$ cat src/rtl/alu_issue_ctrl_if.sv
// Instruction handshake and ALU operand/result bus between the issue controller and its neighbours.
// master drives instructions and ALU results (upstream + ALU side); slave is the controller.
interface alu_issue_ctrl_if;
    logic        instr_valid_i;
    logic        instr_ready_o;
    logic [16:0] instr_i;
    logic        en_alu_o;
    logic [4:0]  aluop_o;
    logic [7:0]  rd_data_o;
    logic [7:0]  ra_data_o;
    logic [7:0]  alu_out_i;
    logic        alu_cy_i;
    logic        alu_zy_i;

    modport master (
        output instr_valid_i, instr_i, alu_out_i, alu_cy_i, alu_zy_i,
        input  instr_ready_o, en_alu_o, aluop_o, rd_data_o, ra_data_o
    );

    modport slave (
        input  instr_valid_i, instr_i, alu_out_i, alu_cy_i, alu_zy_i,
        output instr_ready_o, en_alu_o, aluop_o, rd_data_o, ra_data_o
    );
endinterface

$ cat src/rtl/alu_issue_ctrl.sv
// Issue/writeback controller for the 8-bit ALU with an 8x8 register file; ZERO_REG_EN makes r0 read-only zero.
// Latency: accept T, ALU samples T+1, writeback/flags T+2, done_o high the following cycle; ready only in IDLE (one instr per 3 cycles).
module alu_issue_ctrl #(
    parameter int          NREG  = 8,
    parameter logic [4:0]  CP_OP = 5'b01011
) (
    input  logic             clk,
    input  logic             rst_n,
    alu_issue_ctrl_if.slave  bus,
    output logic             flag_c_o,
    output logic             flag_z_o,
    output logic             done_o,
    input  logic [2:0]       dbg_addr_i,
    output logic [7:0]       dbg_data_o
);

    localparam logic [1:0] S_IDLE = 2'd0;
    localparam logic [1:0] S_EXEC = 2'd1;
    localparam logic [1:0] S_WB   = 2'd2;

    logic [1:0] r_state;
    logic [7:0] r_rf [NREG];
    logic [2:0] r_rd_idx;
    logic [4:0] r_aluop;
    logic [7:0] r_rd_data;
    logic [7:0] r_ra_data;
    logic       r_en_alu;
    logic       r_flag_c;
    logic       r_flag_z;
    logic       r_done;

    logic       w_imm_sel;
    logic [4:0] w_op;
    logic [2:0] w_rd;
    logic [2:0] w_ra;
    logic [7:0] w_imm;
    logic       w_accept;
    logic       w_wr_en;
    logic [7:0] w_rd_val;
    logic [7:0] w_ra_val;
    logic [7:0] w_dbg_val;

    assign w_imm_sel = bus.instr_i[16];
    assign w_op      = bus.instr_i[15:11];
    assign w_rd      = bus.instr_i[10:8];
    assign w_imm     = bus.instr_i[7:0];
    assign w_ra      = bus.instr_i[2:0];

    assign w_accept  = (r_state == S_IDLE) && bus.instr_valid_i;

`ifdef ZERO_REG_EN
    assign w_wr_en   = (r_state == S_WB) && (r_aluop != CP_OP) && (r_rd_idx != 3'd0);

    always_comb begin
        w_rd_val  = (w_rd == 3'd0)       ? 8'h00 : r_rf[w_rd];
        w_ra_val  = (w_ra == 3'd0)       ? 8'h00 : r_rf[w_ra];
        w_dbg_val = (dbg_addr_i == 3'd0) ? 8'h00 : r_rf[dbg_addr_i];
    end
`else
    assign w_wr_en   = (r_state == S_WB) && (r_aluop != CP_OP);

    always_comb begin
        w_rd_val  = r_rf[w_rd];
        w_ra_val  = r_rf[w_ra];
        w_dbg_val = r_rf[dbg_addr_i];
    end
`endif

    always_ff @(posedge clk or negedge rst_n) begin
        if (!rst_n) begin
            r_state   <= S_IDLE;
            r_rd_idx  <= 3'd0;
            r_aluop   <= 5'd0;
            r_rd_data <= 8'h00;
            r_ra_data <= 8'h00;
            r_en_alu  <= 1'b0;
            r_flag_c  <= 1'b0;
            r_flag_z  <= 1'b0;
            r_done    <= 1'b0;
            for (int i = 0; i < NREG; i++) begin
                r_rf[i] <= 8'h00;
            end
        end else begin
            r_done <= 1'b0;
            case (r_state)
                S_IDLE: begin
                    if (w_accept) begin
                        r_aluop   <= w_op;
                        r_rd_idx  <= w_rd;
                        r_rd_data <= w_rd_val;
                        r_ra_data <= w_imm_sel ? w_imm : w_ra_val;
                        r_en_alu  <= 1'b1;
                        r_state   <= S_EXEC;
                    end
                end
                S_EXEC: begin
                    r_en_alu <= 1'b0;
                    r_state  <= S_WB;
                end
                S_WB: begin
                    // ALU result registered at the end of EXEC is stable here
                    r_flag_c <= bus.alu_cy_i;
                    r_flag_z <= bus.alu_zy_i;
                    if (w_wr_en) begin
                        r_rf[r_rd_idx] <= bus.alu_out_i;
                    end
                    r_done  <= 1'b1;
                    r_state <= S_IDLE;
                end
                default: begin
                    r_en_alu <= 1'b0;
                    r_state  <= S_IDLE;
                end
            endcase
        end
    end

    assign bus.instr_ready_o = (r_state == S_IDLE);
    assign bus.en_alu_o      = r_en_alu;
    assign bus.aluop_o       = r_aluop;
    assign bus.rd_data_o     = r_rd_data;
    assign bus.ra_data_o     = r_ra_data;
    assign flag_c_o          = r_flag_c;
    assign flag_z_o          = r_flag_z;
    assign done_o            = r_done;
    assign dbg_data_o        = w_dbg_val;

endmodule

$ cat src/flat_wrapper.sv
// flat-port wrapper written by rule: the top's interface ports become plain ports
module alu_issue_ctrl_flat 
#(
    parameter int          NREG  = 8,
    parameter logic [4:0]  CP_OP = 5'b01011
)
  (clk, rst_n, flag_c_o, flag_z_o, done_o, dbg_addr_i, dbg_data_o, bus_instr_valid_i, bus_instr_i, bus_alu_out_i, bus_alu_cy_i, bus_alu_zy_i, bus_instr_ready_o, bus_en_alu_o, bus_aluop_o, bus_rd_data_o, bus_ra_data_o);
  alu_issue_ctrl_if bus_i ();
  input  logic clk;
  input  logic rst_n;
  output logic flag_c_o;
  output logic flag_z_o;
  output logic done_o;
  input  logic [2:0] dbg_addr_i;
  output logic [7:0] dbg_data_o;
  input wire logic [$bits(bus_i.instr_valid_i)-1:0] bus_instr_valid_i;
  input wire logic [$bits(bus_i.instr_i)-1:0] bus_instr_i;
  input wire logic [$bits(bus_i.alu_out_i)-1:0] bus_alu_out_i;
  input wire logic [$bits(bus_i.alu_cy_i)-1:0] bus_alu_cy_i;
  input wire logic [$bits(bus_i.alu_zy_i)-1:0] bus_alu_zy_i;
  output wire logic [$bits(bus_i.instr_ready_o)-1:0] bus_instr_ready_o;
  output wire logic [$bits(bus_i.en_alu_o)-1:0] bus_en_alu_o;
  output wire logic [$bits(bus_i.aluop_o)-1:0] bus_aluop_o;
  output wire logic [$bits(bus_i.rd_data_o)-1:0] bus_rd_data_o;
  output wire logic [$bits(bus_i.ra_data_o)-1:0] bus_ra_data_o;
  assign bus_i.instr_valid_i = bus_instr_valid_i;
  assign bus_i.instr_i = bus_instr_i;
  assign bus_i.alu_out_i = bus_alu_out_i;
  assign bus_i.alu_cy_i = bus_alu_cy_i;
  assign bus_i.alu_zy_i = bus_alu_zy_i;
  assign bus_instr_ready_o = bus_i.instr_ready_o;
  assign bus_en_alu_o = bus_i.en_alu_o;
  assign bus_aluop_o = bus_i.aluop_o;
  assign bus_rd_data_o = bus_i.rd_data_o;
  assign bus_ra_data_o = bus_i.ra_data_o;
  alu_issue_ctrl #(.NREG(NREG), .CP_OP(CP_OP)) u_core (.clk(clk), .rst_n(rst_n), .bus(bus_i), .flag_c_o(flag_c_o), .flag_z_o(flag_z_o), .done_o(done_o), .dbg_addr_i(dbg_addr_i), .dbg_data_o(dbg_data_o));
endmodule
$ cat config.mk
export PLATFORM = ihp-sg13g2
export DESIGN_NAME = alu_issue_ctrl_flat
export DESIGN_NICKNAME = d
export VERILOG_FILES = /design/src/rtl/alu_issue_ctrl_if.sv /design/src/rtl/alu_issue_ctrl.sv /design/src/flat_wrapper.sv
export SDC_FILE = /design/constraint.sdc
export NUM_CORES = 1
export LEC_CHECK = 0
export ABC_AREA = 1
export BUFFER_PORTS_ARGS = -buffer_cell sg13g2_buf_2
export CAP_MARGIN = 40
export CORE_UTILIZATION = 30
export CTS_BUF_LIST = sg13g2_buf_8
export CTS_CLUSTER_SIZE = 6
export DETAILED_ROUTE_END_ITERATION = 12
export HOLD_SLACK_MARGIN = 0.02
export MAX_ROUTING_LAYER = Metal4
export PLACE_DENSITY_LB_ADDON = 0.08
export REMOVE_ABC_BUFFERS = 1
export SKIP_LAST_GASP = 1
export SLEW_MARGIN = 40
export SYNTH_ARGS = -nofsm -noshare
export SYNTH_HDL_FRONTEND = slang
export SYNTH_SLANG_ARGS = --single-unit
$ cat constraint.sdc
create_clock -name clk -period 1.05 [get_ports clk]
set_input_delay 0.21 -clock clk [delete_from_list [all_inputs] [get_ports clk]]
set_output_delay 0.21 -clock clk [all_outputs]
set_load 0.01 [all_outputs]
$ cat ihp-sg13g2_excerpts/config.mk
# Excerpt of ihp-sg13g2/config.mk
# The design's config.mk overrides what is set with ?=.
export DONT_USE_CELLS += \
sg13g2_lgcp_1 \
sg13g2_sighold \
sg13g2_slgcp_1 \
sg13g2_dfrbp_2
export IO_PLACER_V ?= Metal2
export IO_PLACER_H ?= Metal3
export MIN_ROUTING_LAYER    ?= Metal2
export MAX_ROUTING_LAYER    ?= Metal5
$ cat ihp-sg13g2_excerpts/tech.lef
# Excerpt of ihp-sg13g2/lef/sg13g2_tech.lef
LAYER Metal1
  TYPE ROUTING ;
  DIRECTION HORIZONTAL ;
  PITCH 0.42 ;
  WIDTH 0.16 ;
END Metal1
LAYER Metal2
  TYPE ROUTING ;
  DIRECTION VERTICAL ;
  PITCH 0.48 ;
  WIDTH 0.20 ;
END Metal2
LAYER Metal3
  TYPE ROUTING ;
  DIRECTION HORIZONTAL ;
  PITCH 0.42 ;
  WIDTH 0.20 ;
END Metal3
LAYER Metal4
  TYPE ROUTING ;
  DIRECTION VERTICAL ;
  PITCH 0.48 ;
  WIDTH 0.20 ;
END Metal4
LAYER Metal5
  TYPE ROUTING ;
  DIRECTION HORIZONTAL ;
  PITCH 0.42 ;
  WIDTH 0.20 ;
END Metal5
# Excerpt of ihp-sg13g2/lef/sg13g2_stdcell.lef
SITE CoreSite
  CLASS CORE ;
  SIZE 0.48 BY 3.78 ;
END CoreSite
$ cat ihp-sg13g2_excerpts/setRC.tcl
# Excerpt of ihp-sg13g2/setRC.tcl
# Resistance in kohm and capacitance in pF, per um of wire. Final timing uses extracted values instead.
set_layer_rc -layer Metal2 -resistance 2.53519E-03 -capacitance 1.69121E-04
set_layer_rc -layer Metal3 -resistance 1.54329E-03 -capacitance 1.82832E-04
set_layer_rc -layer Metal4 -resistance 6.31424E-04 -capacitance 1.66454E-04
set_layer_rc -layer Metal5 -resistance 6.84051E-04 -capacitance 8.57431E-05
set_wire_rc -signal -resistance 2.07259E-03 -capacitance 1.73072E-04
set_wire_rc -clock -resistance 2.48603E-03 -capacitance 1.44812E-04
$ cat ihp-sg13g2_excerpts/cells.lib
/* Parts of the Liberty data used for synthesis and timing (excerpt, values as in the source). It
   holds, for a selection of cell families, the type with the most instances after synthesis of the
   first run. Some cells of the worst setup path after layout of the first run are included. Delay
   tables are given for some arcs of that path, cut to the rows and columns near its slews and
   loads. Further tables are examples, with their first few index points only. Everything else is
   left out. */
/* ihp-sg13g2/lib/sg13g2_stdcell_typ_1p20V_25C.lib */
library (sg13g2_stdcell_typ_1p20V_25C) {
  delay_model : table_lookup;
  capacitive_load_unit (1,pf);
  leakage_power_unit : "1pW";
  time_unit : "1ns";
  voltage_unit : "1V";
  nom_temperature : 25;
  nom_voltage : 1.2;
  operating_conditions (sg13g2_stdcell_typ_1p20V_25C) {
    process : 1;
    temperature : 25;
    voltage : 1.2;
  }
  lu_table_template (TIMING_DELAY_7x7ds1) {
    variable_1 : input_net_transition;
    variable_2 : total_output_net_capacitance;
  }
  power_lut_template (passive_POWER_7x1ds1) {
    variable_1 : input_transition_time;
  }
  cell (sg13g2_a21oi_1) {
    area : 9.072;
    cell_leakage_power : 114.477;
    pin (Y) {
      direction : "output";
      function : "!((A1*A2)+B1)";
    }
    pin (A1) {
      direction : "input";
      capacitance : 0.00301392;
    }
    pin (A2) {
      direction : "input";
      capacitance : 0.00304949;
    }
    pin (B1) {
      direction : "input";
      capacitance : 0.00287829;
    }
  }
  cell (sg13g2_buf_8) {
    area : 23.5872;
    pin (X) {
      direction : "output";
      function : "A";
      timing () {
        related_pin : "A";
        timing_sense : positive_unate;
        timing_type : combinational;
        cell_rise (TIMING_DELAY_7x7ds1) {
          index_1 ("0.0186, 0.0966, 0.174, 0.3294");
          index_2 ("0.001, 0.1872, 0.312");
          values ( \
            "0.0558704, 0.128711, 0.172578", \
            "0.0936785, 0.167695, 0.211413", \
            "0.118276, 0.194256, 0.23788", \
            "0.153844, 0.234287, 0.277558" \
          );
        }
      }
    }
    pin (A) {
      direction : "input";
      capacitance : 0.00856578;
    }
  }
  cell (sg13g2_dfrbpq_1) {
    area : 48.9888;
    cell_leakage_power : 510.516;
    pin (Q) {
      direction : "output";
      function : "IQ";
      timing () {
        related_pin : "CLK";
        timing_sense : non_unate;
        timing_type : rising_edge;
        cell_rise (TIMING_DELAY_7x7ds1) {
          index_1 ("0.0186, 0.0966");
          index_2 ("0.001, 0.0234, 0.039");
          values ( \
            "0.156312, 0.221556, 0.264872", \
            "0.193883, 0.259702, 0.303134" \
          );
        }
      }
    }
    pin (CLK) {
      direction : "input";
      capacitance : 0.00276968;
      internal_power () {
        rise_power (passive_POWER_7x1ds1) {
          index_1 ("0.0186, 0.0966, 0.174");
          values ( \
            "0.0110468, 0.0106605, 0.0106869" \
          );
        }
      }
    }
    pin (D) {
      direction : "input";
      capacitance : 0.00141962;
    }
    pin (RESET_B) {
      direction : "input";
      capacitance : 0.00508666;
    }
    ff (IQ,IQN) {
      clear : "RESET_B'";
      clocked_on : "CLK";
      next_state : "D";
    }
  }
  cell (sg13g2_inv_1) {
    area : 5.4432;
    cell_leakage_power : 63.0032;
    pin (Y) {
      direction : "output";
      function : "!(A)";
    }
    pin (A) {
      direction : "input";
      capacitance : 0.00286745;
    }
  }
  cell (sg13g2_nand2_1) {
    area : 7.2576;
    cell_leakage_power : 81.2456;
    pin (Y) {
      direction : "output";
      function : "!(A*B)";
    }
    pin (A) {
      direction : "input";
      capacitance : 0.00288593;
    }
    pin (B) {
      direction : "input";
      capacitance : 0.00297812;
    }
  }
  cell (sg13g2_nand2_2) {
    area : 10.8864;
    pin (Y) {
      direction : "output";
      function : "!(A*B)";
      timing () {
        related_pin : "B";
        timing_sense : negative_unate;
        timing_type : combinational;
        cell_rise (TIMING_DELAY_7x7ds1) {
          index_1 ("0.0186, 0.0966, 0.174, 0.3294");
          index_2 ("0.001, 0.0468");
          values ( \
            "0.0246127, 0.0903247", \
            "0.0487727, 0.133504", \
            "0.0611994, 0.168046", \
            "0.0776601, 0.22231" \
          );
        }
      }
    }
    pin (A) {
      direction : "input";
      capacitance : 0.00559162;
    }
    pin (B) {
      direction : "input";
      capacitance : 0.00571313;
    }
  }
  cell (sg13g2_nand3_1) {
    area : 9.072;
    pin (Y) {
      direction : "output";
      function : "!(A*B*C)";
      timing () {
        related_pin : "A";
        timing_sense : negative_unate;
        timing_type : combinational;
        cell_fall (TIMING_DELAY_7x7ds1) {
          index_1 ("0.0186, 0.0966, 0.174");
          index_2 ("0.001, 0.0234");
          values ( \
            "0.0439296, 0.180243", \
            "0.0694206, 0.217081", \
            "0.0856332, 0.252329" \
          );
        }
      }
    }
    pin (A) {
      direction : "input";
      capacitance : 0.00287977;
    }
    pin (B) {
      direction : "input";
      capacitance : 0.00300949;
    }
    pin (C) {
      direction : "input";
      capacitance : 0.00297917;
    }
  }
  cell (sg13g2_nor2_2) {
    area : 10.8864;
    pin (Y) {
      direction : "output";
      function : "!(A+B)";
      timing () {
        related_pin : "B";
        timing_sense : negative_unate;
        timing_type : combinational;
        cell_rise (TIMING_DELAY_7x7ds1) {
          index_1 ("0.0186, 0.0966, 0.174");
          index_2 ("0.0234, 0.039");
          values ( \
            "0.0993172, 0.144975", \
            "0.133242, 0.179925", \
            "0.161613, 0.212425" \
          );
        }
      }
    }
    pin (A) {
      direction : "input";
      capacitance : 0.00580332;
    }
    pin (B) {
      direction : "input";
      capacitance : 0.00560432;
    }
  }
  cell (sg13g2_nor2b_2) {
    area : 12.7008;
    pin (Y) {
      direction : "output";
      function : "!(A+!B_N)";
      timing () {
        related_pin : "B_N";
        timing_sense : positive_unate;
        timing_type : combinational;
        cell_rise (TIMING_DELAY_7x7ds1) {
          index_1 ("0.0186, 0.0966");
          index_2 ("0.001, 0.0468");
          values ( \
            "0.0785573, 0.213982", \
            "0.116584, 0.252127" \
          );
        }
      }
    }
    pin (A) {
      direction : "input";
      capacitance : 0.00567165;
    }
    pin (B_N) {
      direction : "input";
      capacitance : 0.00268047;
    }
  }
  cell (sg13g2_o21ai_1) {
    area : 9.072;
    cell_leakage_power : 126.64;
    pin (Y) {
      direction : "output";
      function : "!((A1+A2)*B1)";
    }
    pin (A1) {
      direction : "input";
      capacitance : 0.00337155;
    }
    pin (A2) {
      direction : "input";
      capacitance : 0.0033406;
    }
    pin (B1) {
      direction : "input";
      capacitance : 0.00320963;
    }
  }
}
# ---- Word level (Yosys, flattened, before mapping)
# Cells that the tools add are included.
dict set report word_totals {
  register_bits 94
  inputBits 33
  elab_cells 56
}
dict set report classes {
  order_cmp 5
  eq_ne 4
  muxes 18
  bitwise 5
  reduce_logical 7
}
# operator count
set ops {}
lappend ops {{binary-select mux 8 bit (select 3 bit)} 3}
lappend ops {{bitwise mux 64 bit} 1}
lappend ops {{2-to-1 mux 8 bit} 8}
lappend ops {{demux 8 bit (select 3 bit)} 1}
lappend ops {{>= comparator 4 bit (second input constant)} 4}
lappend ops {{inverter 3 -> 4 bit} 4}
lappend ops {{AND reduction 2 bit} 3}
lappend ops {{!= test 5 x 4 -> 1 bit (second input constant)} 1}
lappend ops {{less-than comparator 4 x 1 -> 1 bit (second input constant)} 1}
lappend ops {{one-hot mux 2 bit (2 select lines)} 1}
lappend ops {{logical AND 1 bit} 3}
lappend ops {{equality test 2 x 1 -> 1 bit (second input constant)} 1}
lappend ops {{equality test 2 bit (second input constant)} 1}
lappend ops {{logical NOT 2 bit} 1}
lappend ops {{2-to-1 mux 1 bit} 2}
lappend ops {{2-to-1 mux 2 bit} 1}
lappend ops {{!= test 2 x 1 -> 1 bit (second input constant)} 1}
lappend ops {{one-hot mux 1 bit (2 select lines)} 1}
lappend ops {{inverter 1 bit} 1}

# ---- Logic depth before layout (Yosys ltp)
# Gate-level depths: netlist of the first run.
dict set report logic_depth {
  word_depth 6
  depth_mapped 11
  mapped_depth_nobuf 9
}

# ---- Worst setup path after synthesis of the first run
# No wires, ideal clock.
dict set report synth_path {
  path_kind {input -> output}
  from {input port dbg_addr_i[2]}
  to {output port dbg_data_o[1]}
  t_arrival_ns 0.786
  t_required_ns 0.840
  slack_ns 0.054
  path_stages 7
  path_cell_list {buf_4 -> inv_1 -> buf_4 -> buf_4 -> a21oi_1 -> a22oi_1 -> a21oi_1}
}
dict set report synth_between {
  elab_chain_cells 4
}
# element line_no
set synth_rtl {}
lappend synth_rtl {{from (decl)} flat_wrapper.sv:14} ;# input logic [2:0] dbg_addr_i;
lappend synth_rtl {{inverter 3 -> 4 bit (not written as such)} alu_issue_ctrl.sv:65} ;# w_dbg_val = r_rf[dbg_addr_i];
lappend synth_rtl {{binary-select mux 8 bit (select 3 bit)} alu_issue_ctrl.sv:65}
lappend synth_rtl {{2-to-1 mux 8 bit (not written as such) (2 in a row)} alu_issue_ctrl.sv:65}
lappend synth_rtl {{to (decl)} flat_wrapper.sv:15} ;# output logic [7:0] dbg_data_o;
# No other way between the ends. The select of a mux whose other input is x is not followed.

# ---- Worst setup path in the final report of the first run
dict set report layout_path {
  from {register u_core.r_state[1]}
  to {register u_core.r_rf[60] in the netlist's numbering}
}
dict set report layout_between {
  elab_chain_cells 3
}
# element line_no
set layout_rtl {}
lappend layout_rtl {{from (decl)} alu_issue_ctrl.sv:21} ;# logic [1:0] r_state;
lappend layout_rtl {{from (signal assigned)} alu_issue_ctrl.sv:71} ;# r_state <= S_IDLE;
lappend layout_rtl {{from (signal assigned)} alu_issue_ctrl.sv:93} ;# r_state <= S_EXEC;
lappend layout_rtl {{from (signal assigned)} alu_issue_ctrl.sv:98} ;# r_state <= S_WB;
lappend layout_rtl {{equality test 2 bit (*)} {alu_issue_ctrl.sv:60, alu_issue_ctrl.sv:85}}
lappend layout_rtl {{logical AND 1 bit} alu_issue_ctrl.sv:60} ;# assign w_wr_en = (r_state == S_WB) && (r_aluop != CP_OP);
lappend layout_rtl {{AND reduction 2 bit (no line) (*)} n/a}
lappend layout_rtl {{to (signal, indexed assignment)} alu_issue_ctrl.sv:105} ;# r_rf[r_rd_idx] <= bus.alu_out_i;
lappend layout_rtl {{to (decl)} alu_issue_ctrl.sv:22} ;# logic [7:0] r_rf [NREG];
# Mark *: on every way between the ends. The rest lies on a longest branch, timed or not.
# A chain may end at the register's enable or synchronous reset.

# ---- Cells and area after synthesis of the first run, for the excerpt's cell types
# cell_type count area_um2
set synth_cell_usage {}
lappend synth_cell_usage {nand2_1 280 2032.1}
lappend synth_cell_usage {nand3_1 104 943.5}
lappend synth_cell_usage {dfrbpq_1 94 4604.9}
lappend synth_cell_usage {a21oi_1 76 689.5}
lappend synth_cell_usage {o21ai_1 69 626.0}
lappend synth_cell_usage {inv_1 45 244.9}
lappend synth_cell_usage {buf_8 16 377.4}
lappend synth_cell_usage {nand2_2 9 98.0}
lappend synth_cell_usage {nor2_2 3 32.7}
lappend synth_cell_usage {nor2b_2 2 25.4}
lappend synth_cell_usage {{other types (12)} 108 1032.2}
lappend synth_cell_usage {total 806 10706.6}

# ---- Worst setup path after layout of the first run, arc by arc
# Loads are pin plus wire capacitance. Wire resistance can move a delay away from a plain table lookup.
dict set report layout_path_start {
  path_kind {register -> register}
  launch_clk_at_ns 0.2310
}
# cell_type pins edge_in_out wire_delay_in_ns input_slew_ns load_pF cell_delay_ns t_out_ns
set layout_arcs {}
lappend layout_arcs {dfrbpq_1 {CLK -> Q} {rise -> rise} 0.0000 0.0328 0.0076 0.1822 0.4133}
lappend layout_arcs {nor2b_2 {B_N -> Y} {rise -> rise} 0.0001 0.0408 0.0122 0.1224 0.5357}
lappend layout_arcs {nand2_2 {B -> Y} {rise -> fall} 0.0001 0.0728 0.0349 0.1296 0.6654}
lappend layout_arcs {nor2_2 {B -> Y} {fall -> rise} 0.0018 0.1162 0.0333 0.1702 0.8374}
lappend layout_arcs {buf_8 {A -> X} {rise -> rise} 0.0007 0.1582 0.0732 0.1415 0.9796}
lappend layout_arcs {buf_8 {A -> X} {rise -> rise} 0.0025 0.0530 0.0125 0.0770 1.0591}
lappend layout_arcs {buf_8 {A -> X} {rise -> rise} 0.0002 0.0214 0.0139 0.0622 1.1215}
lappend layout_arcs {nand3_1 {A -> Y} {rise -> fall} 0.0001 0.0204 0.0079 0.0866 1.2082}
lappend layout_arcs {nand2_2 {B -> Y} {fall -> rise} 0.0001 0.0970 0.0024 0.0514 1.2597}
dict set report layout_capture {
  t_arrival_ns 1.2597
  t_required_ns 1.1758
  slack_ns -0.0839
}

==> results of run 1 <==
[sequential cells by signal (all words and copies together) (netlist names)]
| name | flops |
|---|---|
| u_core.r_rf | 64 |
| u_core.bus.aluop_o | 5 |
| u_core.flag_c_o | 1 |
| u_core.flag_z_o | 1 |
| u_core.bus.rd_data_o | 8 |
| u_core.r_rd_idx | 3 |
| u_core.bus.ra_data_o | 8 |
| u_core.bus.en_alu_o | 1 |
| u_core.done_o | 1 |
| u_core.r_state | 2 |
[synthesized netlist by cell type]
| master | number | share of area |
|---|---|---|
| nor2_1 | 17 | 0.012 |
| nor3_1 | 1 | 0.00085 |
| o21ai_1 | 69 | 0.058 |
| nor2b_1 | 13 | 0.011 |
| mux2_1 | 6 | 0.010 |
| nor2b_2 | 2 | 0.0024 |
| buf_1 | 18 | 0.012 |
| a21oi_1 | 76 | 0.064 |
| buf_4 | 11 | 0.015 |
| inv_1 | 45 | 0.023 |
| nand3_1 | 104 | 0.088 |
| inv_2 | 5 | 0.0034 |
| nand3b_1 | 1 | 0.0012 |
| buf_2 | 17 | 0.014 |
| nand2b_1 | 11 | 0.0093 |
| nand2_2 | 9 | 0.0092 |
| nand2_1 | 280 | 0.19 |
| a22oi_1 | 4 | 0.0041 |
| dfrbpq_1 | 94 | 0.43 |
| and2_1 | 4 | 0.0034 |
| buf_8 | 16 | 0.035 |
| nor2_2 | 3 | 0.0031 |
[power by group]
part	total, mW	internal (mW)	switching, mW
Clock	2.16	1.19	0.973
Sequential	8.11	7.01	1.10
Combinational	4.57	2.10	2.47
Total	14.8	10.3	4.55
[area by class of cell]
cell class / instances / area [um^2] / share of cell area
inverter: 50 / 376 / 0.0263
multi-input combinational: 600 / 5470 / 0.383
clock inverter: 2 / 10.9 / 0.000763
clock buffer: 17 / 401 / 0.0281
sequential: 94 / 4670 / 0.327
timing repair buffer: 273 / 3350 / 0.234
[cells by family (layout without fill, tap and decap cells)]
group	after synthesis	after routing
mux	6	6
flops	94	94
buf+inv	112	342
simple gates	445	445
compound gates	149	149
[metal layers]
metal / global-route usage / vias to the layer above / routed length (um)
Metal2: 0.208 / 2890 / 16600
Metal1: - / 3145 / -
Metal4: 0.00260 / 0 / 1470
Metal3: 0.139 / 203 / 14600
Metal5: - / - / 0
[layout by cell type, fill, tap and decap left out, types with 12 or more instances in the layout]
cell type / Yosys / routed
nand2_2: 9 / 91
a21oi_2: 0 / 23
buf_8: 16 / 76
dfrbpq_2: 0 / 37
nand2_1: 280 / 198
nand3_1: 104 / 104
nor2_2: 3 / 12
a21oi_1: 76 / 53
o21ai_1: 69 / 69
dfrbpq_1: 94 / 57
inv_2: 5 / 24
buf_1: 18 / 99
inv_1: 45 / 17
buf_2: 17 / 102
[metrics by stage]
step           hold slack [ns]  TNS [ns]  utilization
3_3_place_gp             0.249     -2.63        0.359
3_5_place_dp             0.252     -2.71        0.359
2_1_floorplan            0.238    -17.35            -
6_report                 0.169     -2.46        0.409
5_1_grt                  0.156     -5.49        0.409
4_1_cts                  0.142     -2.13        0.392
[worst min-delay path by stage]
stage / from / endpoint / slack [ns]
after floorplan: u_core.r_state[1] / u_core.r_state[1] / 0.24
after global routing: bus_instr_i[11] / u_core.bus.aluop_o[0] / 0.16
after detailed placement: u_core.r_state[1] / u_core.r_state[1] / 0.25
final: bus_alu_zy_i / u_core.flag_z_o / 0.17
after CTS: bus_instr_i[14] / u_core.bus.aluop_o[3] / 0.14
after global placement: u_core.r_state[1] / u_core.r_state[1] / 0.25
[repair_timing]
item	CTS	global route
setup buffers	23	13
gates cloned	0	0
pin swaps	18	22
endpoints found under the setup margin	52	84
resized for setup	139	112
==> metrics.txt, run 1 <==
maximum vdd drop 0.0216 V; outcome complete, but fails checks; Fin. Hold Viols 0; worst-skew pair later-pin latency 0.24 ns; initial antenna violation count 0; post-DR vias/cell approximately 6; total track usage 0.118; chip height around 220 um; crit path cell chain nor2b_2 > nand2_2 > nor2_2 > buf_8 > buf_8 > buf_8 > nand3_1 > nand2_2; Buffers & Inverters on Critical Path 3; placed cell count 985; fin crit period about 1.1 ns; Worst path slowest cell dfrbpq_1; main combinational cell family by area after synthesis simple AND/OR/NAND/NOR gates; total power approximately 15 mW; I/O Buffers 66; failing checks max-fanout violations, negative setup slack; simple-gate portion of the synthesized area 0.330; critical path launch point u_core.r_state[1]; register area share after synthesis 0.430; clk root buf buf_8; Hold Crit Class in2reg; WP data required between 1 and 1.5 ns; synthesized cell area 10700 um^2; Slew headroom 0.909; XOR/XNOR Fraction of Synth Area 0; WL final ~33000 um; Worst Path Max Fanout 7; DRC violations left 0; DR pass1 iterations 5; pwr/cell area a little over 1000 nW/um^2; Layout area overhead 33.3%; CTS clk-pin slew, worst paths around 0.030 ns; CTS H-tree depth 4; n_taps 0; crit path launch type flop; clk sinks 94; CP max stage delay ~0.18 ns; max_cap viols 0; Leak 1380 nW; Final WS setup -0.0839 ns; vias in the first global route 6343; final setup fails 57; Hold Path Cell Cnt 2; wire per inst 31.5 um; die width around 220 um; cell count after synthesis about 800; global-route wire length before repair between 40000 and 50000 um; mux cell area share after synthesis 0.0102; CTS Buf Count 17; grt total ovfl 0; worst flop-to-flop path endpoint u_core.r_rf[60]; Longest Clk Path Bufs 2; dpl ws -0.152 ns; unique cell type count in the Yosys netlist 22; hpwl dp ~26000 um; FF-to-FF Start u_core.r_state[1]; Arr. time, crit path around 1.3 ns; drt initial violations between 400 and 500; fmax just under 900 MHz; Core Area approximately 35000 um^2; num rows just under 50; final non-filler cell total between 1000 and 1500; CP top delay family simple AND/OR/NAND/NOR gates; clk_skew roughly 0.013 ns; path depth of the worst reg2reg path 8; proportion of layout cells with a drive suffix above 1 0.380; period utilization 1.08; kind of critical path reg2reg; Routed Antenna Nets 0; Die Area 50100 um^2; max-fanout violation count 1; design area about 14000 um^2; n_diodes 0; CP most frequent cell buf_8; largest net degree at the start of global routing 17; GPL Wtd Cong about 0.60; CP endpoint u_core.r_rf[60]; nets 1069; unrepaired setup endpoints after global routing yes; Post-Syn Area per Cell between 10 and 15 um^2; R2R setup slack -0.08 ns; Slew @ Worst Pin 0.229 ns; post-synthesis compound-gate area fraction 0.127; io pins 67; YS warnings 1; Crit. path cell count 8; Slew Limit Fails 0; filler instances between 2000 and 2500; vias post-DR about 6200; Initial Utilization 0.306; FF+latch count, synth 94; CTS tree done; CP endpoint kind flop; cts hold-fix bufs 0; Area after DPL 12500 um^2
No activity file was read; power rests on OpenSTA's default activity.
==> inputs of run 2 (changes only) <==
- ABC_AREA: 1 -> unset
- MAX_ROUTING_LAYER: Metal4 -> unset
==> run 2 against run 1 <==
Effect of this change:
- critical endpoint is now dbg_data_o[3]
- sequential share of layout area grew 6.8 points
- cell area is 16% lower
- worst hold slack worse by 0.0019 ns
- the run still ends with max-fanout violations, negative setup slack unresolved
- flip-flop and latch count is the same
- routed wire length shrank 29%
- clock-buffer cell count is the same
- largest cell class is now flip-flops and latches
- worst setup slack better by 0.037 ns
- cell count is 42% lower
==> metrics.txt, run 2 <==
Core Area 30700 um^2; total track usage 0.0693; die width between 200 and 250 um; Hold Path Cell Cnt 2; maximum vdd drop between 0.01 and 0.015 V; Leak roughly 1300 nW; proportion of layout cells with a drive suffix above 1 0.350; max_cap viols 0; Slew @ Worst Pin roughly 0.24 ns; CTS tree done; n_diodes 0; routed wl Metal3 ~11000 um; Post-Syn Area per Cell between 20 and 25 um^2; number of flip-flops in the largest register 64; largest area contributor in the netlist dfrbpq_1; Psw roughly 3.3 mW; Initial Utilization 0.306; Worst Path Max Fanout 4; most frequent cells in the layout 105 x buf_1, 93 x mux2_1, 80 x buf_2; drt initial violations between 200 and 250; CTS H-tree depth 4; most frequent cell after synthesis dfrbpq_1; DR pass1 iterations 4; post-DR vias/cell roughly 6.5; fmax ~910 MHz; n_taps 0; Gate power share 0.298; max-fanout violation count 1; DRC violations left 0; CTS Buf Count 17; path depth of the worst reg2reg path 6; filler instances 1877; CTS clk-pin slew, worst paths 0.03 ns; worst-skew pair later-pin latency between 0.2 and 0.25 ns; pwr/cell area 1190 nW/um^2; Slew Limit Fails 0; register area share after synthesis 0.489; synthesized cell area 9410 um^2; power share of the clock group 0.148; most common cell after layout, fill and taps aside buf_1; unrepaired setup endpoints after global routing yes; Int Power 11.0 mW; Net Sw Frac 0.231; Arr. time, crit path 0.89 ns; global-route wire length before repair between 30000 and 40000 um; Biggest register u_core.r_rf; WL Metal2 between 10000 and 15000 um; kind of critical path reg2out; GPL Wtd Cong about 0.47; share of total power in sequential cells 0.554; clk sinks 94; vias in the first global route 4222; wire per inst approximately 38 um; Die Area ~45000 um^2; period utilization 1.04; design area 12000 um^2; Yosys top cell area share 0.489; clk_skew 0.00414 ns; final hold slack between 0.15 and 0.2 ns; FF+latch count, synth 94; total power around 14 mW; clk root buf buf_8; nets around 630; cell count after synthesis between 400 and 500; initial antenna violation count 0; I/O Buffers 66; Hold Crit Class in2reg; largest net degree at the start of global routing 17; Slew headroom 0.906; synth top area cells dfrbpq_1 49%, mux2_1 18%, mux4_1 15%, a21oi_1 2.1%, o21ai_1 1.9%; WL final ~23000 um; unique cell type count in the Yosys netlist 23; fin crit period about 1.1 ns; vias post-DR 3920; Longest Clk Path Bufs 2; final setup fails 4; Metal4 wire len 522 um; synth cell count leaders 94 x dfrbpq_1, 93 x mux2_1, 38 x mux4_1; grt total ovfl 0; Area after DPL 10700 um^2; commonest register cell after synthesis dfrbpq_1; io pins 67; num rows 46; YS warnings 1; failing checks max-fanout violations, negative setup slack; Fin. Hold Viols 0; Routed Antenna Nets 0; CP endpoint kind output pin; Layout area overhead 27.0%; hpwl dp 16400 um; crit path launch type flop; outcome complete, but fails checks; Final WS setup -0.0468 ns; WP data required roughly 0.84 ns; chip height 212 um
run 2: changes by cell type after synthesis, sizes merged, moves of 3 or more:
cell   delta
nand2   -273
nor4      +5
a21o      +5
nor2      -4
and2      -3
nand4     +7
mux2     +87
o21ai    -49
mux4     +38
nand3    -99
inv      -45
a21oi    -54
buf      -19
run 2: power groups by stage:
stage / sequential, mW / combinational (mW) / clock [mW]
after global routing: 8.03 / 4.64 / 2.30
after CTS: 7.95 / 3.95 / 2.17
after detailed placement: 8.00 / 3.34 / 0
final: 7.91 / 4.26 / 2.11
after global placement: 8.02 / 3.34 / 0
after floorplan: 7.71 / 2.16 / 0
run 2: metal layers:
| metal | global-route usage | up-vias | part of all wire |
|---|---|---|---|
| Metal3 | 0.114 | 50 | 0.46 |
| Metal5 | 0 | - | 0 |
| Metal1 | - | 2009 | - |
| Metal4 | 0 | 0 | 0.023 |
| Metal2 | 0.168 | 1861 | 0.52 |
run 2: repair_timing:
| action | CTS | global route |
|---|---|---|
| endpoints found under the setup margin | 52 | 85 |
| setup buffers | 36 | 33 |
| hold buffers | 0 | 0 |
| resized for setup | 68 | 20 |
| pin swaps | 5 | 9 |
run 2: final timing paths:
kind,from,to,slack (ns)
worst max register to register,u_core.r_state[0],u_core.r_rf[20],-0.01
worst min register to register,u_core.bus.rd_data_o[7],u_core.bus.rd_data_o[7],0.28
min in group asynchronous,rst_n,u_core.r_rf[53],0.23
max in group asynchronous,rst_n,u_core.r_rf[3],0.43
worst min-delay path,bus_instr_i[13],u_core.bus.aluop_o[2],0.17
worst max-delay path,u_core.r_rf[11],dbg_data_o[3],-0.05
run 2: cells by family after synthesis:
family | share of synthesized area
buffers and inverters | 0.0526
multiplexers | 0.333
AO/OA/AOI/OAI | 0.0530
AND/OR/NAND/NOR | 0.0721
flip-flops | 0.489
run 2: cell type report:
| type | count | area [um^2] | area share |
|---|---|---|---|
| Inverter | 5 | 30.8 | 0.00258 |
| Clock inverter | 2 | 10.9 | 0.000911 |
| Multi-Input combinational cell | 261 | 4390 | 0.367 |
| Clock buffer | 17 | 401 | 0.0335 |
| Timing Repair Buffer | 221 | 2400 | 0.201 |
| Sequential cell | 94 | 4720 | 0.395 |
run 2: critical path, cell delays in order, from the launching register on:
cell and delay [ns]:
dfrbpq_1 0.20, mux4_1 0.21, mux2_1 0.15, buf_2 0.10
run 2: through the flow:
stage,setup WS (ns),util,cells,setup TNS (ns)
global placement,-0.0693,0.349,512,-1.62
global route,-0.0945,0.389,600,-3.33
finish,-0.0468,0.389,600,-0.0633
detailed placement,-0.0724,0.349,512,-1.14
CTS,-0.0515,0.377,567,-0.525
floorplan,-0.328,-,360,-12.19
==> inputs of run 3 (changes only) <==
- BUFFER_PORTS_ARGS: -buffer_cell sg13g2_buf_2 -> unset
- CORE_UTILIZATION: 30 -> 40
- DONT_BUFFER_PORTS: unset -> 1
- GPL_TIMING_DRIVEN: unset -> 0
==> run 3 against run 2 <==
Effect of this change:
- the run still ends with max-fanout violations, negative setup slack unresolved
- non-clock buffer count decreased by 188
- clock power about the same
- fmax decreased by 3.9%
- cell area decreased by 15%
- first-iteration DRC count decreased by 38%
- flip-flop and latch count unchanged
- power decreased by 9.2%
- cell count decreased by 31%
- routed wire length decreased by 15%
- critical endpoint is now u_core.bus.ra_data_o[0]
==> metrics.txt, run 3 (synthesis gave the netlist of run 2 again) <==
number of flip-flops in the largest register between 60 and 70; Routed Antenna Nets 0; proportion of layout cells with a drive suffix above 1 0.221; maximum vdd drop roughly 0.012 V; post-DR vias/cell between 7 and 8; Slew Limit Fails 0; die width approximately 190 um; placed cell count 366; Slew headroom 0.874; grt total ovfl 0; fmax between 800 and 900 MHz; CP most frequent cell buf_16; DR pass1 iterations 4; failing checks max-fanout violations, negative setup slack; CTS clk-pin slew, worst paths about 0.030 ns; cts hold-fix bufs 0; kind of critical path reg2reg; Slew @ Worst Pin 0.316 ns; CP endpoint kind flop; final core area utilization 0.439; crit path launch type flop; outcome complete, but fails checks; wire per inst ~48 um; global-route wire length before repair about 29000 um; drt initial violations 130; num rows 40; vias in the first global route roughly 3500; pwr/cell area 1280 nW/um^2; CTS tree done; Area after DPL between 8000 and 9000 um^2; n_diodes 0; most common cell after layout, fill and taps aside mux2_1; Fin. Hold Viols 0; nets approximately 450; vias post-DR between 3000 and 4000; n_taps 0; WL final 19600 um; Final WS setup -0.0910 ns; GPL Wtd Cong between 0.4 and 0.5; Hold Crit Class in2async; clk root buf buf_8; most frequent cells in the layout 87 x mux2_1, 64 x dfrbpq_1, 38 x mux4_1; largest net degree at the start of global routing 95; fin crit period around 1.1 ns; CTS Buf Count 17; final non-filler cell total around 410; hpwl dp 12400 um; initial antenna violation count 0; max-fanout violation count 1; Biggest register u_core.r_rf; final setup fails 25; Longest Clk Path Bufs 2; Arr. time, crit path between 1 and 1.5 ns; design area 10200 um^2; Initial Utilization 0.407; unrepaired setup endpoints after global routing yes; io pins 67; Worst Path Max Fanout 8; Layout area overhead 7.96%; chip height 188 um; crit path cell chain nor2_2 > nand2_2 > buf_8 > buf_16 > inv_16 > buf_16 > buf_16 > mux2_1; clk sinks between 90 and 100; I/O Buffers 0; WP data required about 1.2 ns; total track usage 0.0744; max_cap viols 0; Leak 889 nW; Core Area between 20000 and 25000 um^2; DRC violations left 0; CP max stage delay approximately 0.20 ns; period utilization 1.09; Die Area roughly 35000 um^2; worst-skew pair later-pin latency between 0.2 and 0.25 ns; CTS H-tree depth 4; clk_skew around 0.0025 ns; Worst path slowest cell nor2_2
run 3: changes by cell type in the layout (fill, tap and decap cells not counted), moves of 6 or more:
cell	previous run	this run
buf_1	105	12
buf_2	80	3
buf_8	40	27
dfrbpq_1	30	64
dfrbpq_2	64	30
mux2_1	93	87
mux2_2	0	6
run 3: report_power, final:
group	switching, mW	internal, mW
Combinational	0.831	1.96
Sequential	1.00	7.08
Clock	0.906	1.19
run 3: final cells by class:
type / count / area, um^2
fillers: 1312 / 13000
flip-flops and latches: 94 / 4660
multi-input cells: 261 / 4410
repair buffers: 33 / 621
clock buffers: 17 / 401
inverters: 5 / 58.1
clock inverters: 2 / 10.9
run 3: routing by layer:
metal | routed length, um | vias up | share of wire | GRT usage
Metal5 | 5 | - | 0.00026 | 0
Metal4 | 398 | 2 | 0.020 | 0.00264
Metal3 | 8740 | 40 | 0.45 | 0.119
Metal2 | 10400 | 1603 | 0.53 | 0.184
Metal1 | - | 1614 | - | -
run 3: repair_timing:
action | CTS | global route
setup buffers | 21 | 8
pin swaps | 17 | 10
setup endpoints to repair | 90 | 94
gates resized for setup | 44 | 43
run 3: through the flow:
stage | setup WS [ns] | hold slack (ns) | total power [mW] | TNS, ns
3_3_place_gp | -1.33 | 0.262 | 10.5 | -69.68
2_1_floorplan | -0.328 | 0.252 | 9.87 | -12.19
6_report | -0.0910 | 0.0841 | 13.0 | -1.17
5_1_grt | -0.180 | 0.0761 | 13.5 | -3.97
3_5_place_dp | -0.917 | 0.267 | 10.5 | -56.96
4_1_cts | -0.130 | 0.0739 | 12.9 | -1.65
run 3: final timing paths:
kind | slack [ns] | end | depth (start not counted) | start
max | -0.09 | u_core.bus.ra_data_o[0] | 8 | u_core.r_state[0]
min in group clk | 0.08 | u_core.r_rd_idx[0] | 2 | bus_instr_i[8]
min | 0.08 | u_core.bus.rd_data_o[5] | 0 | rst_n
min reg2reg | 0.26 | u_core.r_state[1] | 1 | u_core.r_state[1]
max reg2reg | -0.09 | u_core.bus.ra_data_o[0] | 8 | u_core.r_state[0]
max in group asynchronous | 0.86 | u_core.r_rf[34] | 0 | rst_n
run 3: worst max-delay path, delay by kind of cell, from the launching register on:
| kind | cells | cell delay, ns |
|---|---|---|
| buffers and inverters | 5 | 0.35 |
| multiplexers | 1 | 0.15 |
| AND/OR/NAND/NOR | 2 | 0.32 |
| flip-flops | 1 | 0.19 |
